[config.mk]
export PLATFORM = ihp-sg13g2
export DESIGN_NAME = gshare_predictor
export DESIGN_NICKNAME = d
export VERILOG_FILES = /design/src/rtl/gshare_predictor.sv
export SDC_FILE = /design/constraint.sdc
export NUM_CORES = 1
export LEC_CHECK = 0
export ABC_AREA = 1
export BUFFER_PORTS_ARGS = -buffer_cell sg13g2_buf_2
export CAP_MARGIN = 20
export CORE_MARGIN = 20
export CORE_UTILIZATION = 57
export DETAILED_ROUTE_END_ITERATION = 8
export PLACE_DENSITY = 0.78
export SLEW_MARGIN = 30
export SYNTH_ARGS = -nofsm -noshare
export SYNTH_HDL_FRONTEND = slang
export SYNTH_SLANG_ARGS = --single-unit
[constraint.sdc]
create_clock -name clk -period 2.1 [get_ports clk]
set_clock_uncertainty 0.1 [all_clocks]
set_input_delay 0.21 -clock clk [delete_from_list [all_inputs] [get_ports clk]]
set_output_delay 0.21 -clock clk [all_outputs]
set_load 0.02 [all_outputs]
[src/rtl/gshare_predictor.sv]
// gshare_predictor: gshare/bimodal 2^IDX_W-entry counter table with init sweep, speculative GHR and mispredict recovery
module gshare_predictor #(
  parameter int IDX_W  = 8,
  parameter int CNT_W  = 2,
  parameter int HIST_W = 8,
  parameter int MODE   = 1
) (
  input  logic              clk,
  input  logic              rst_n,
  input  logic              lookup_valid,
  input  logic [IDX_W-1:0]  lookup_index,
  output logic              pred_valid,
  output logic              pred_taken,
  output logic [HIST_W-1:0] pred_hist,
  input  logic              upd_valid,
  input  logic [IDX_W-1:0]  upd_index,
  input  logic [HIST_W-1:0] upd_hist,
  input  logic              upd_taken,
  input  logic              upd_mispredict,
  output logic              ready,
  output logic [15:0]       mispred_count
);
  localparam int DEPTH = 1 << IDX_W;
  localparam logic [CNT_W-1:0] WEAK = CNT_W'((1 << (CNT_W - 1)) - 1);
  typedef enum logic {INIT = 1'b0, RUN = 1'b1} state_t;
  state_t r_state, w_next;
  logic [CNT_W-1:0]  r_tbl [DEPTH];
  logic [IDX_W-1:0]  r_ptr;
  logic [HIST_W-1:0] r_ghr, r_ph;
  logic [15:0]       r_mcnt;
  logic              r_pv, r_pt;
  logic [IDX_W-1:0]  w_lidx, w_uidx;
  logic [CNT_W-1:0]  w_cur, w_new;
  logic              w_run, w_pred;
  logic [HIST_W-1:0] w_spec, w_rest;
  function automatic logic [IDX_W-1:0] eff(input logic [IDX_W-1:0] idx, input logic [HIST_W-1:0] h);
    return (MODE != 0) ? idx ^ IDX_W'(h) : idx;
  endfunction
  always_ff @(posedge clk) begin
    if (!rst_n) r_state <= INIT;
    else r_state <= w_next;
  end
  always_comb begin
    w_next = (r_state == INIT && r_ptr == IDX_W'(DEPTH - 1)) ? RUN : r_state;
  end
  always_comb begin
    w_run = (r_state == RUN);
    ready = w_run;
  end
  assign w_lidx = eff(lookup_index, r_ghr);
  assign w_uidx = eff(upd_index, upd_hist);
  assign w_pred = r_tbl[w_lidx][CNT_W-1];
  assign w_cur  = r_tbl[w_uidx];
  assign w_new  = upd_taken ? ((&w_cur) ? w_cur : w_cur + CNT_W'(1))
                            : ((|w_cur) ? w_cur - CNT_W'(1) : w_cur);
  // Taking the low HIST_W bits of the concatenation keeps HIST_W=1 legal
  assign w_spec = HIST_W'({r_ghr, w_pred});
  assign w_rest = HIST_W'({upd_hist, upd_taken});
  always_ff @(posedge clk) begin
    if (!rst_n) begin
      r_ptr  <= '0;
      r_ghr  <= '0;
      r_mcnt <= '0;
      r_pv   <= 1'b0;
      r_pt   <= 1'b0;
      r_ph   <= '0;
    end else begin
      r_pv <= w_run && lookup_valid;
      if (!w_run) begin
        r_tbl[r_ptr] <= WEAK;
        r_ptr        <= r_ptr + IDX_W'(1);
      end else begin
        if (lookup_valid) begin
          r_pt <= w_pred;
          r_ph <= r_ghr;
        end
        if (upd_valid) r_tbl[w_uidx] <= w_new;
        if (upd_valid && upd_mispredict) begin
          r_ghr  <= w_rest;
          r_mcnt <= (&r_mcnt) ? r_mcnt : r_mcnt + 16'd1;
        end else if (lookup_valid) begin
          r_ghr <= w_spec;
        end
      end
    end
  end
  assign pred_valid    = r_pv;
  assign pred_taken    = r_pt;
  assign pred_hist     = r_ph;
  assign mispred_count = r_mcnt;
endmodule

==> results of run 1 <==
[synthesized netlist by cell type (all sizes together)]
cell | n | area [µm²]
nand2 | 1563 | 13000
nand3 | 854 | 7750
dfrbpq | 555 | 27200
inv | 473 | 2650
nor2 | 349 | 2570
buf | 331 | 6170
nand2b | 194 | 1760
a21oi | 191 | 1750
o21ai | 178 | 1610
nand3b | 86 | 1090
nor3 | 27 | 252
nor2b | 13 | 132
xor2 | 10 | 145
a21o | 3 | 38.1
mux2 | 3 | 54.4
xnor2 | 3 | 43.5
and2 | 2 | 18.1
and3 | 1 | 12.7
tiehi | 1 | 7.26
[area by class of cell]
cell class	instances	area [µm²]
clock buffers	98	4450
tie cells	555	4030
fillers	5430	34000
repair buffers	827	11900
multi-input cells	3477	30400
flip-flops and latches	555	27200
inverters	473	2700
[worst min-delay path, cell delays in order]
cell and delay (ns):
buf_2 0.08, buf_1 0.12, o21ai_1 0.06, a21oi_1 0.03
[stage by stage]
step	worst slack, ns	total power, µW	instance area, µm²
6_report	-0.159	27500	80600
4_1_cts	-0.0227	27400	80400
3_5_place_dp	-0.924	17200	74700
2_1_floorplan	0.100	16200	70300
3_3_place_gp	-0.474	17100	74600
5_1_grt	-0.222	28100	80600
[metal layers]
metal / global-route usage [%] / wire (µm) / vias to the layer above
Metal5: 0.0990 / 1010 / -
Metal4: 0.980 / 14500 / 85
Metal3: 22.7 / 69700 / 1873
Metal2: 35.5 / 79200 / 15969
Metal1: - / - / 17528
[logic make-up after synthesis]
kind of cell | synth area share, %
AO/OA/AOI/OAI | 5.13
XOR/XNOR | 0.285
buffers and inverters | 13.3
flip-flops | 41.0
multiplexers | 0.0821
other | 0.0110
AND/OR/NAND/NOR | 40.2
[final timing paths]
kind | from | endpoint | slack (ns) | depth (start not counted)
setup reg to reg | r_ghr[2] | r_ghr[0] | -0.05 | 18
setup / recovery | upd_hist[2] | r_tbl[34][0] | -0.16 | 26
hold reg to reg | r_tbl[219][0] | r_tbl[219][0] | 0.19 | 2
hold / removal | rst_n | r_ghr[7] | 0.1 | 4
[sequential cells by signal, summed over array words and instances, names as in the netlist]
name / flops
r_ptr: 8
r_tbl: 512
pred_taken: 1
mispred_count: 16
pred_hist: 8
pred_valid: 1
ready: 1
r_ghr: 8
[where the power goes]
| part | internal [µW] | switching [µW] | total, µW |
|---|---|---|---|
| Combinational | 1220 | 1610 | 2830 |
| Clock | 6770 | 3460 | 10200 |
| Sequential | 14500 | 38.0 | 14500 |
[what timing repair did]
| action | CTS | global route |
|---|---|---|
| hold buffers | 2 | 0 |
| resized for setup | 126 | 44 |
| pin swaps | 43 | 34 |
| setup buffers | 18 | 9 |
| gates cloned | 0 | 0 |
| endpoints found under the setup margin | 514 | 525 |
| endpoints found under the hold margin | 5 | 0 |
==> run_results.csv, run 1 <==
group,metric,value,unit
outcome,outcome,"finished with violations",
outcome,violations,"fanout limit, setup timing",
detailed_routing,drt_iter0_drc,2732,
die,taps,0,
detailed_routing,drc,0,
placement,io_buffers,56,
yosys,yosysSeqAreaShare,41.0,%
detailed_routing,routedWlPerCell,27.5,µm
setup_path,crit_required,2.22,ns
setup_path,path_class,"input pin to register",
layout,instances_no_fill,5985,
setup_path,crit_top_cell,"nand2_2",
hold_path,hold_class,"input pin to register",
setup_path,arrival,2.38,ns
die,dieArea,0.145,mm²
detailed_routing,vias_per_cell,5.92,
die,chipWidth,381,µm
grt,overflow,0,
detailed_routing,ant_nets,0,
yosys,yosys_warnings,1,
clock_tree,numCtsBuffers,87,
setup_path,critPathSlowestCell,"nand3_1",
yosys,syn-instance-count,4837,
placement,dpl.hpwl,124000,µm
yosys,syn_avg_cell_area,13.7,µm²
timing,fanout_violations,1,
layout,final_common_cell,"nand2_1",
timing,worst_slew_pin_slew,0.346,ns
flow_run,cap_viol_max_count,0,
setup_path,critPathCaptureType,"register",
clock_tree,cts_buffer_depth,3,
grt,grt_start_max_net_pins,17,
timing,whs,0.0999,ns
timing,hold_viol_final,0,
setup_path,start_kind,"input pin",
clock_tree,clk_pin_slew,0.02,ns
timing,finalMaxSlewViolations,0,
timing,relSlewSlack,86.2,%
yosys,synth_seq_cells,555,
layout,area_growth,21.7,%
grt,grt_pass1_vias,33476,
grt,grt_pass1_wl,244000,µm
layout,nets,6006,
timing,rsz0062_at_grt,"yes",
die,initial_core_util,57.8,%
die,core-area,0.115,mm²
layout,fin_util,70.3,%
detailed_routing,drtPass1Iterations,5,
layout,diodes,0,
yosys,synthesis.area,0.0663,mm²
die,die_h,381,µm
pwr,power.leakage,2.70,µW
grt,antenna_found_initial,0,
clock_tree,cts_sinks,555,
clock_tree,insertion_delay,0.36,ns
yosys,ys_types,31,
setup_path,worst_path_largest_cell_delay,0.16,ns
detailed_routing,route.final.wire_length,164000,µm
timing,min_period,2.26,ns
setup_path,worst-path-buf-inv,10,
timing,tns,-40.17,ns
die,ios,57,
clock_tree,htree_num_levels,4,
layout,drive_gt1_share,20.0,%
layout,mostFrequentLayoutCells,"nand2_1 (1080), nand3_1 (854), tiehi (555), dfrbpq_1 (553), nand2_2 (483)",
timing,final.setup.worst_slack,-0.159,ns
timing,min_period_over_period,108,%
pwr,ir_worst_vdd,0.0374,V
timing,setup_violations,492,
grt,grt_usage,14.5,%
pwr,p_per_area,342,mW/mm²
die,row_count,89,
placement,dp.cells,5863,
clock_tree,cts_tree,"done",
setup_path,path_max_fanout,8,
placement,gp_routability_congestion,0.515,
setup_path,path_delay_family,"simple AND/OR/NAND/NOR gates",
timing,clock.fmax,0.443,GHz
clock_tree,cts-root-buf,"buf_16",
detailed_routing,vias,35455,
Note: power is estimated with default switching activity, not from simulation.
==> run 2: changes to the inputs <==
--- a/config.mk
+++ b/config.mk
@@ -12,6 +12,7 @@
 export CORE_UTILIZATION = 57
 export DETAILED_ROUTE_END_ITERATION = 8
 export PLACE_DENSITY = 0.78
+export SETUP_SLACK_MARGIN = 0.5
 export SLEW_MARGIN = 30
 export SYNTH_ARGS = -nofsm -noshare
 export SYNTH_HDL_FRONTEND = slang
==> constraint.sdc (replaced) <==
create_clock -name clk -period 2.1 [get_ports clk]
set_clock_uncertainty 0.1 [all_clocks]
set_input_delay 0.21 -clock clk [delete_from_list [all_inputs] [get_ports clk]]
set_output_delay 0.21 -clock clk [all_outputs]
set_load 0.01 [all_outputs]
==> run_results.csv, run 2 (synthesis gave the netlist of run 1 again) <==
group,metric,value,unit
detailed_routing,drc,0,
timing,finalMaxSlewViolations,0,
clock_tree,cts_sinks,555,
die,die_h,381,µm
detailed_routing,route.metal3.wl,76400,µm
setup_path,path_max_fanout,5,
die,core-area,0.115,mm²
layout,area_growth,32.4,%
timing,hold_viol_final,0,
layout,top_register,"r_tbl",
placement,gp_routability_congestion,0.514,
pwr,finalPower,28300,µW
timing,min_period,2.54,ns
setup_path,critPathSlowestCell,"nor3_1",
detailed_routing,route.final.wire_length,191000,µm
pwr,p_per_area,323,mW/mm²
layout,n_fill_cell,4248,
layout,drive_gt1_share,23.4,%
placement,io_buffers,56,
grt,grt_pass1_vias,33897,
die,dieArea,0.145,mm²
setup_path,crit_required,2.25,ns
detailed_routing,drt_iter0_drc,3723,
layout,mostFrequentLayoutCells,"nand2_1 (1025), nand3_1 (854), tiehi (555), dfrbpq_1 (543), nand2_2 (538)",
die,ios,57,
clock_tree,htree_num_levels,4,
layout,fin_util,76.6,%
grt,grt_pass1_wl,247000,µm
die,chipWidth,381,µm
placement,dp.cells,5883,
detailed_routing,drtPass1Iterations,5,
clock_tree,numCtsBuffers,87,
setup_path,critPathCaptureType,"register",
placement,dpl.hpwl,125000,µm
clock_tree,clk_pin_slew,0.02,ns
detailed_routing,vias,38985,
layout,nets,6145,
detailed_routing,routedWlPerCell,31.1,µm
timing,setup_violations,514,
timing,worst_slew_pin_slew,0.386,ns
grt,antenna_found_initial,0,
timing,tns,-158.18,ns
setup_path,path_class,"input pin to register",
clock_tree,cts-root-buf,"buf_16",
setup_path,worst_path_largest_cell_delay,0.17,ns
timing,relSlewSlack,84.6,%
layout,instances_no_fill,6124,
setup_path,ff2ff_path_depth,21,
detailed_routing,wl_metal2,86700,µm
layout,final_common_cell,"nand2_1",
clock_tree,cts_tree,"done",
grt,overflow,0,
hold_path,hold_class,"input pin to register",
grt,grt_start_max_net_pins,17,
layout,diodes,0,
pwr,power.leakage,2.59,µW
timing,min_period_over_period,121,%
timing,clock.fmax,0.394,GHz
hold_path,min_path_cells,6,
pwr,ir_worst_vdd,0.0127,V
grt,grt_usage,14.6,%
setup_path,arrival,2.69,ns
clock_tree,insertion_delay,0.37,ns
clock_tree,cts_buffer_depth,3,
outcome,outcome,"finished with violations",
timing,rsz0062_at_grt,"yes",
flow_run,cap_viol_max_count,0,
detailed_routing,vias_per_cell,6.37,
setup_path,start_kind,"input pin",
die,row_count,89,
outcome,violations,"fanout limit, setup timing",
die,initial_core_util,57.8,%
detailed_routing,top_layer_used,"Metal5",
timing,whs,0.137,ns
die,taps,0,
timing,fanout_violations,1,
timing,final.setup.worst_slack,-0.439,ns
detailed_routing,ant_nets,0,
detailed_routing,wl_metal4,26100,µm
layout,largest_reg_flops,512,
## run 2: changes by cell type in the layout (fill, tap and decap cells not counted), moves of 22 or more
cell	change
buf_2	-34
buf_8	+42
nor2_1	-49
buf_16	+138
nand2_2	+55
buf_1	+22
buf_4	-36
nor2_2	+49
nand2_1	-55
## run 2: worst max-delay path, delay by kind of cell
family / cells / cell delay [ns]
AND/OR/NAND/NOR: 15 / 1.15
buffers and inverters: 14 / 1.08
AO/OA/AOI/OAI: 2 / 0.20
## run 2: metal layers
layer	up-vias	global-route usage, %
Metal1	17823	-
Metal4	139	1.21
Metal2	17764	35.5
Metal3	3259	23.1
Metal5	-	0
## run 2: timing repair
item / in CTS / in global routing
endpoints found under the setup margin: 530 / 533
gates resized for setup: 235 / 360
pin swaps: 68 / 167
hold buffers: 2 / 7
cloned: 0 / 0
endpoints found under the hold margin: 4 / 16
setup buffers: 37 / 97
## run 2: path summary, 6_finish.rpt
check / endpoint / startpoint / slack [ns]
max: r_tbl[33][0] / upd_hist[2] / -0.44
min reg2reg: r_tbl[87][1] / r_tbl[87][1] / 0.19
min: r_ghr[3] / upd_hist[2] / 0.14
max reg2reg: pred_taken / r_ghr[2] / -0.23
## run 2: metrics by stage
stage                     setup WS [ns]  instance area (µm²)
final                            -0.439                87800
after global routing             -0.410                87800
after CTS                       -0.0326                83000
after detailed placement         -0.712                75800
after global placement           -0.511                75800
after floorplan                   0.111                70700
## run 2: area by class of cell
type | instances | area, µm² | share of cell area [%]
clock buffer | 98 | 4450 | 5.06
multi-input combinational | 3477 | 30800 | 35.1
inverter | 473 | 2740 | 3.12
sequential | 555 | 27200 | 31.0
tie | 555 | 4030 | 4.59
timing repair buffer | 966 | 18600 | 21.2
## run 2: power by group
group,total [µW],internal [µW],switching (µW)
Sequential,14500,14500,44.2
Combinational,3510,1680,1830
Clock,10300,6770,3540
==> run 3: changes to the inputs <==
--- a/config.mk
+++ b/config.mk
@@ -13,6 +13,7 @@
 export DETAILED_ROUTE_END_ITERATION = 8
 export PLACE_DENSITY = 0.78
 export SETUP_SLACK_MARGIN = 0.5
+export SKIP_LAST_GASP = 1
 export SLEW_MARGIN = 30
 export SYNTH_ARGS = -nofsm -noshare
 export SYNTH_HDL_FRONTEND = slang
==> constraint.sdc (replaced) <==
create_clock -name clk -period 2.1 [get_ports clk]
set_clock_uncertainty 0.1 [all_clocks]
set_input_delay 0.315 -clock clk [delete_from_list [all_inputs] [get_ports clk]]
set_output_delay 0.315 -clock clk [all_outputs]
set_load 0.01 [all_outputs]
==> run_results.csv, run 3 (synthesis gave the netlist of run 1 again) <==
group,metric,value,unit
setup_path,path_max_fanout,8,
layout,n_fill_cell,4727,
hold_path,hold_class,"register to register",
placement,io_buffers,56,
clock_tree,htree_num_levels,4,
setup_path,critPathCaptureType,"register",
detailed_routing,wl_metal2,80300,µm
pwr,p_per_area,327,mW/mm²
timing,hold_viol_final,0,
die,row_count,89,
placement,dpl.hpwl,126000,µm
timing,setup_violations,513,
grt,overflow,0,
die,dieArea,0.145,mm²
setup_path,critPathSlowestCell,"nand3_1",
timing,final.setup.worst_slack,-0.404,ns
setup_path,arrival,2.62,ns
setup_path,worst_path_largest_cell_delay,0.18,ns
timing,finalMaxSlewViolations,0,
setup_path,r2r_slack,-0.09,ns
detailed_routing,drtPass1Iterations,5,
setup_path,crit_top_cell,"nand2_2",
detailed_routing,vias,36986,
timing,relSlewSlack,85.1,%
timing,fanout_violations,1,
clock_tree,cts_sinks,555,
grt,grt_usage,14.6,%
layout,final_common_cell,"nand2_1",
setup_path,timing.rr.start,"r_tbl[84][1]",
die,initial_core_util,57.8,%
layout,area_growth,28.7,%
detailed_routing,wl_metal4,20100,µm
detailed_routing,drc,0,
clock_tree,clk_pin_slew,0.02,ns
setup_path,crit_start,"upd_index[2]",
placement,pre_cts_ws,-0.803,ns
layout,diodes,0,
timing,min_period_over_period,119,%
placement,gp_routability_congestion,0.519,
layout,top_register,"r_tbl",
clock_tree,cts_tree,"done",
detailed_routing,route.final.wire_length,176000,µm
setup_path,path_delay_family,"simple AND/OR/NAND/NOR gates",
timing,clock.fmax,0.399,GHz
detailed_routing,drt_iter0_drc,3420,
outcome,outcome,"finished with violations",
setup_path,worst-path-buf-inv,10,
setup_path,crit_required,2.22,ns
timing,rsz0062_at_grt,"yes",
pwr,ir_worst_vdd,0.00999,V
detailed_routing,route.metal3.wl,74600,µm
setup_path,endpoint,"r_tbl[202][0]",
detailed_routing,routedWlPerCell,29.0,µm
clock_tree,cts_buffer_depth,3,
setup_path,start_kind,"input pin",
timing,min_period,2.50,ns
clock_tree,numCtsBuffers,87,
setup_path,ff2ff_path_depth,19,
detailed_routing,ant_nets,0,
grt,grt_pass1_wl,247000,µm
flow_run,cap_viol_max_count,0,
die,taps,0,
pwr,power.leakage,2.62,µW
layout,drive_gt1_share,21.3,%
layout,nets,6073,
layout,largest_reg_flops,512,
setup_path,r2r_end,"r_tbl[169][1]",
layout,mostFrequentLayoutCells,"nand2_1 (1049), nand3_1 (854), tiehi (555), dfrbpq_1 (552), nand2_2 (514)",
detailed_routing,vias_per_cell,6.11,
clock_tree,insertion_delay,0.35,ns
setup_path,cp_num_cells,26,
die,chipWidth,381,µm
clock_tree,cts-root-buf,"buf_16",
die,ios,57,
pwr,finalPower,27900,µW
timing,worst_slew_pin_slew,0.373,ns
grt,grt_start_max_net_pins,17,
grt,antenna_found_initial,0,
grt,grt_pass1_vias,33911,
die,core-area,0.115,mm²
die,die_h,381,µm
layout,fin_util,74.4,%
setup_path,path_class,"input pin to register",
outcome,violations,"fanout limit, setup timing",
## run 3: cell types whose count changed in the layout (fill, tap and decap cells not counted), sizes merged
cell and change:
dlygate4sd3 -7, buf -65
## run 3: final cells by class
| cell class | instances | area (µm²) | share of cell area, % |
|---|---|---|---|
| inverter | 473 | 2720 | 3.19 |
| tie | 555 | 4030 | 4.72 |
| sequential | 555 | 27200 | 31.9 |
| clock buffer | 98 | 4450 | 5.21 |
| multi-input combinational | 3477 | 30500 | 35.7 |
| timing repair buffer | 894 | 16400 | 19.2 |
## run 3: worst min path at each step
stage / startpoint / to / slack (ns) / cells after the start
final: r_tbl[188][0] / r_tbl[188][0] / 0.19 / 2
after CTS: upd_hist[1] / r_ghr[2] / 0.12 / 6
after global routing: rst_n / r_ghr[6] / 0.14 / 4
after floorplan: r_tbl[188][0] / r_tbl[188][0] / 0.17 / 2
after detailed placement: r_tbl[221][0] / r_tbl[221][0] / 0.18 / 2
after global placement: r_tbl[211][0] / r_tbl[211][0] / 0.18 / 2
## run 3: worst reg2reg max path, stage by stage, from the launching register on
cell,delay [ns]
dfrbpq_1,0.19
inv_1,0.09
nand2_1,0.07
nand3_1,0.11
o21ai_1,0.08
nand2_2,0.09
nand2_2,0.05
nand3_1,0.13
nand2_1,0.06
nand2_1,0.08
nand3_1,0.10
nand2_1,0.08
nor2b_2,0.08
nor2_2,0.06
a21oi_2,0.17
buf_8,0.18
buf_16,0.11
buf_16,0.08
nand3_1,0.10
nand2_1,0.06
## run 3: where the power goes
part	internal (µW)	switching, µW	total [µW]
combinational	1460	1710	3170
sequential	14500	41.9	14500
clock	6770	3470	10200
total	22700	5220	27900
## run 3: per-stage QoR
stage                     setup TNS [ns]  std cells  cell area [µm²]  hold slack (ns)
after detailed placement         -327.86       5895            75900            0.182
after global routing             -197.57       6052            85300            0.143
after CTS                         -41.95       6015            81800            0.120
after floorplan                        0       5391            70600            0.169
final                            -169.30       6052            85300            0.188
after global placement           -319.85       5892            75800            0.180
## run 3: repair_timing
action,in CTS,in global routing
resized for setup,145,265
endpoints found under the hold margin,3,0
pin swaps,59,104
endpoints found under the setup margin,531,533
setup buffers,20,37
hold buffers,2,0
## run 3: layer usage
layer	share of wire, %	GRT usage (%)	vias to the layer above
Metal1	-	-	17683
Metal2	46	34.9	16675
Metal3	42	23.4	2567
Metal4	11	1.46	61
Metal5	0.36	0	-
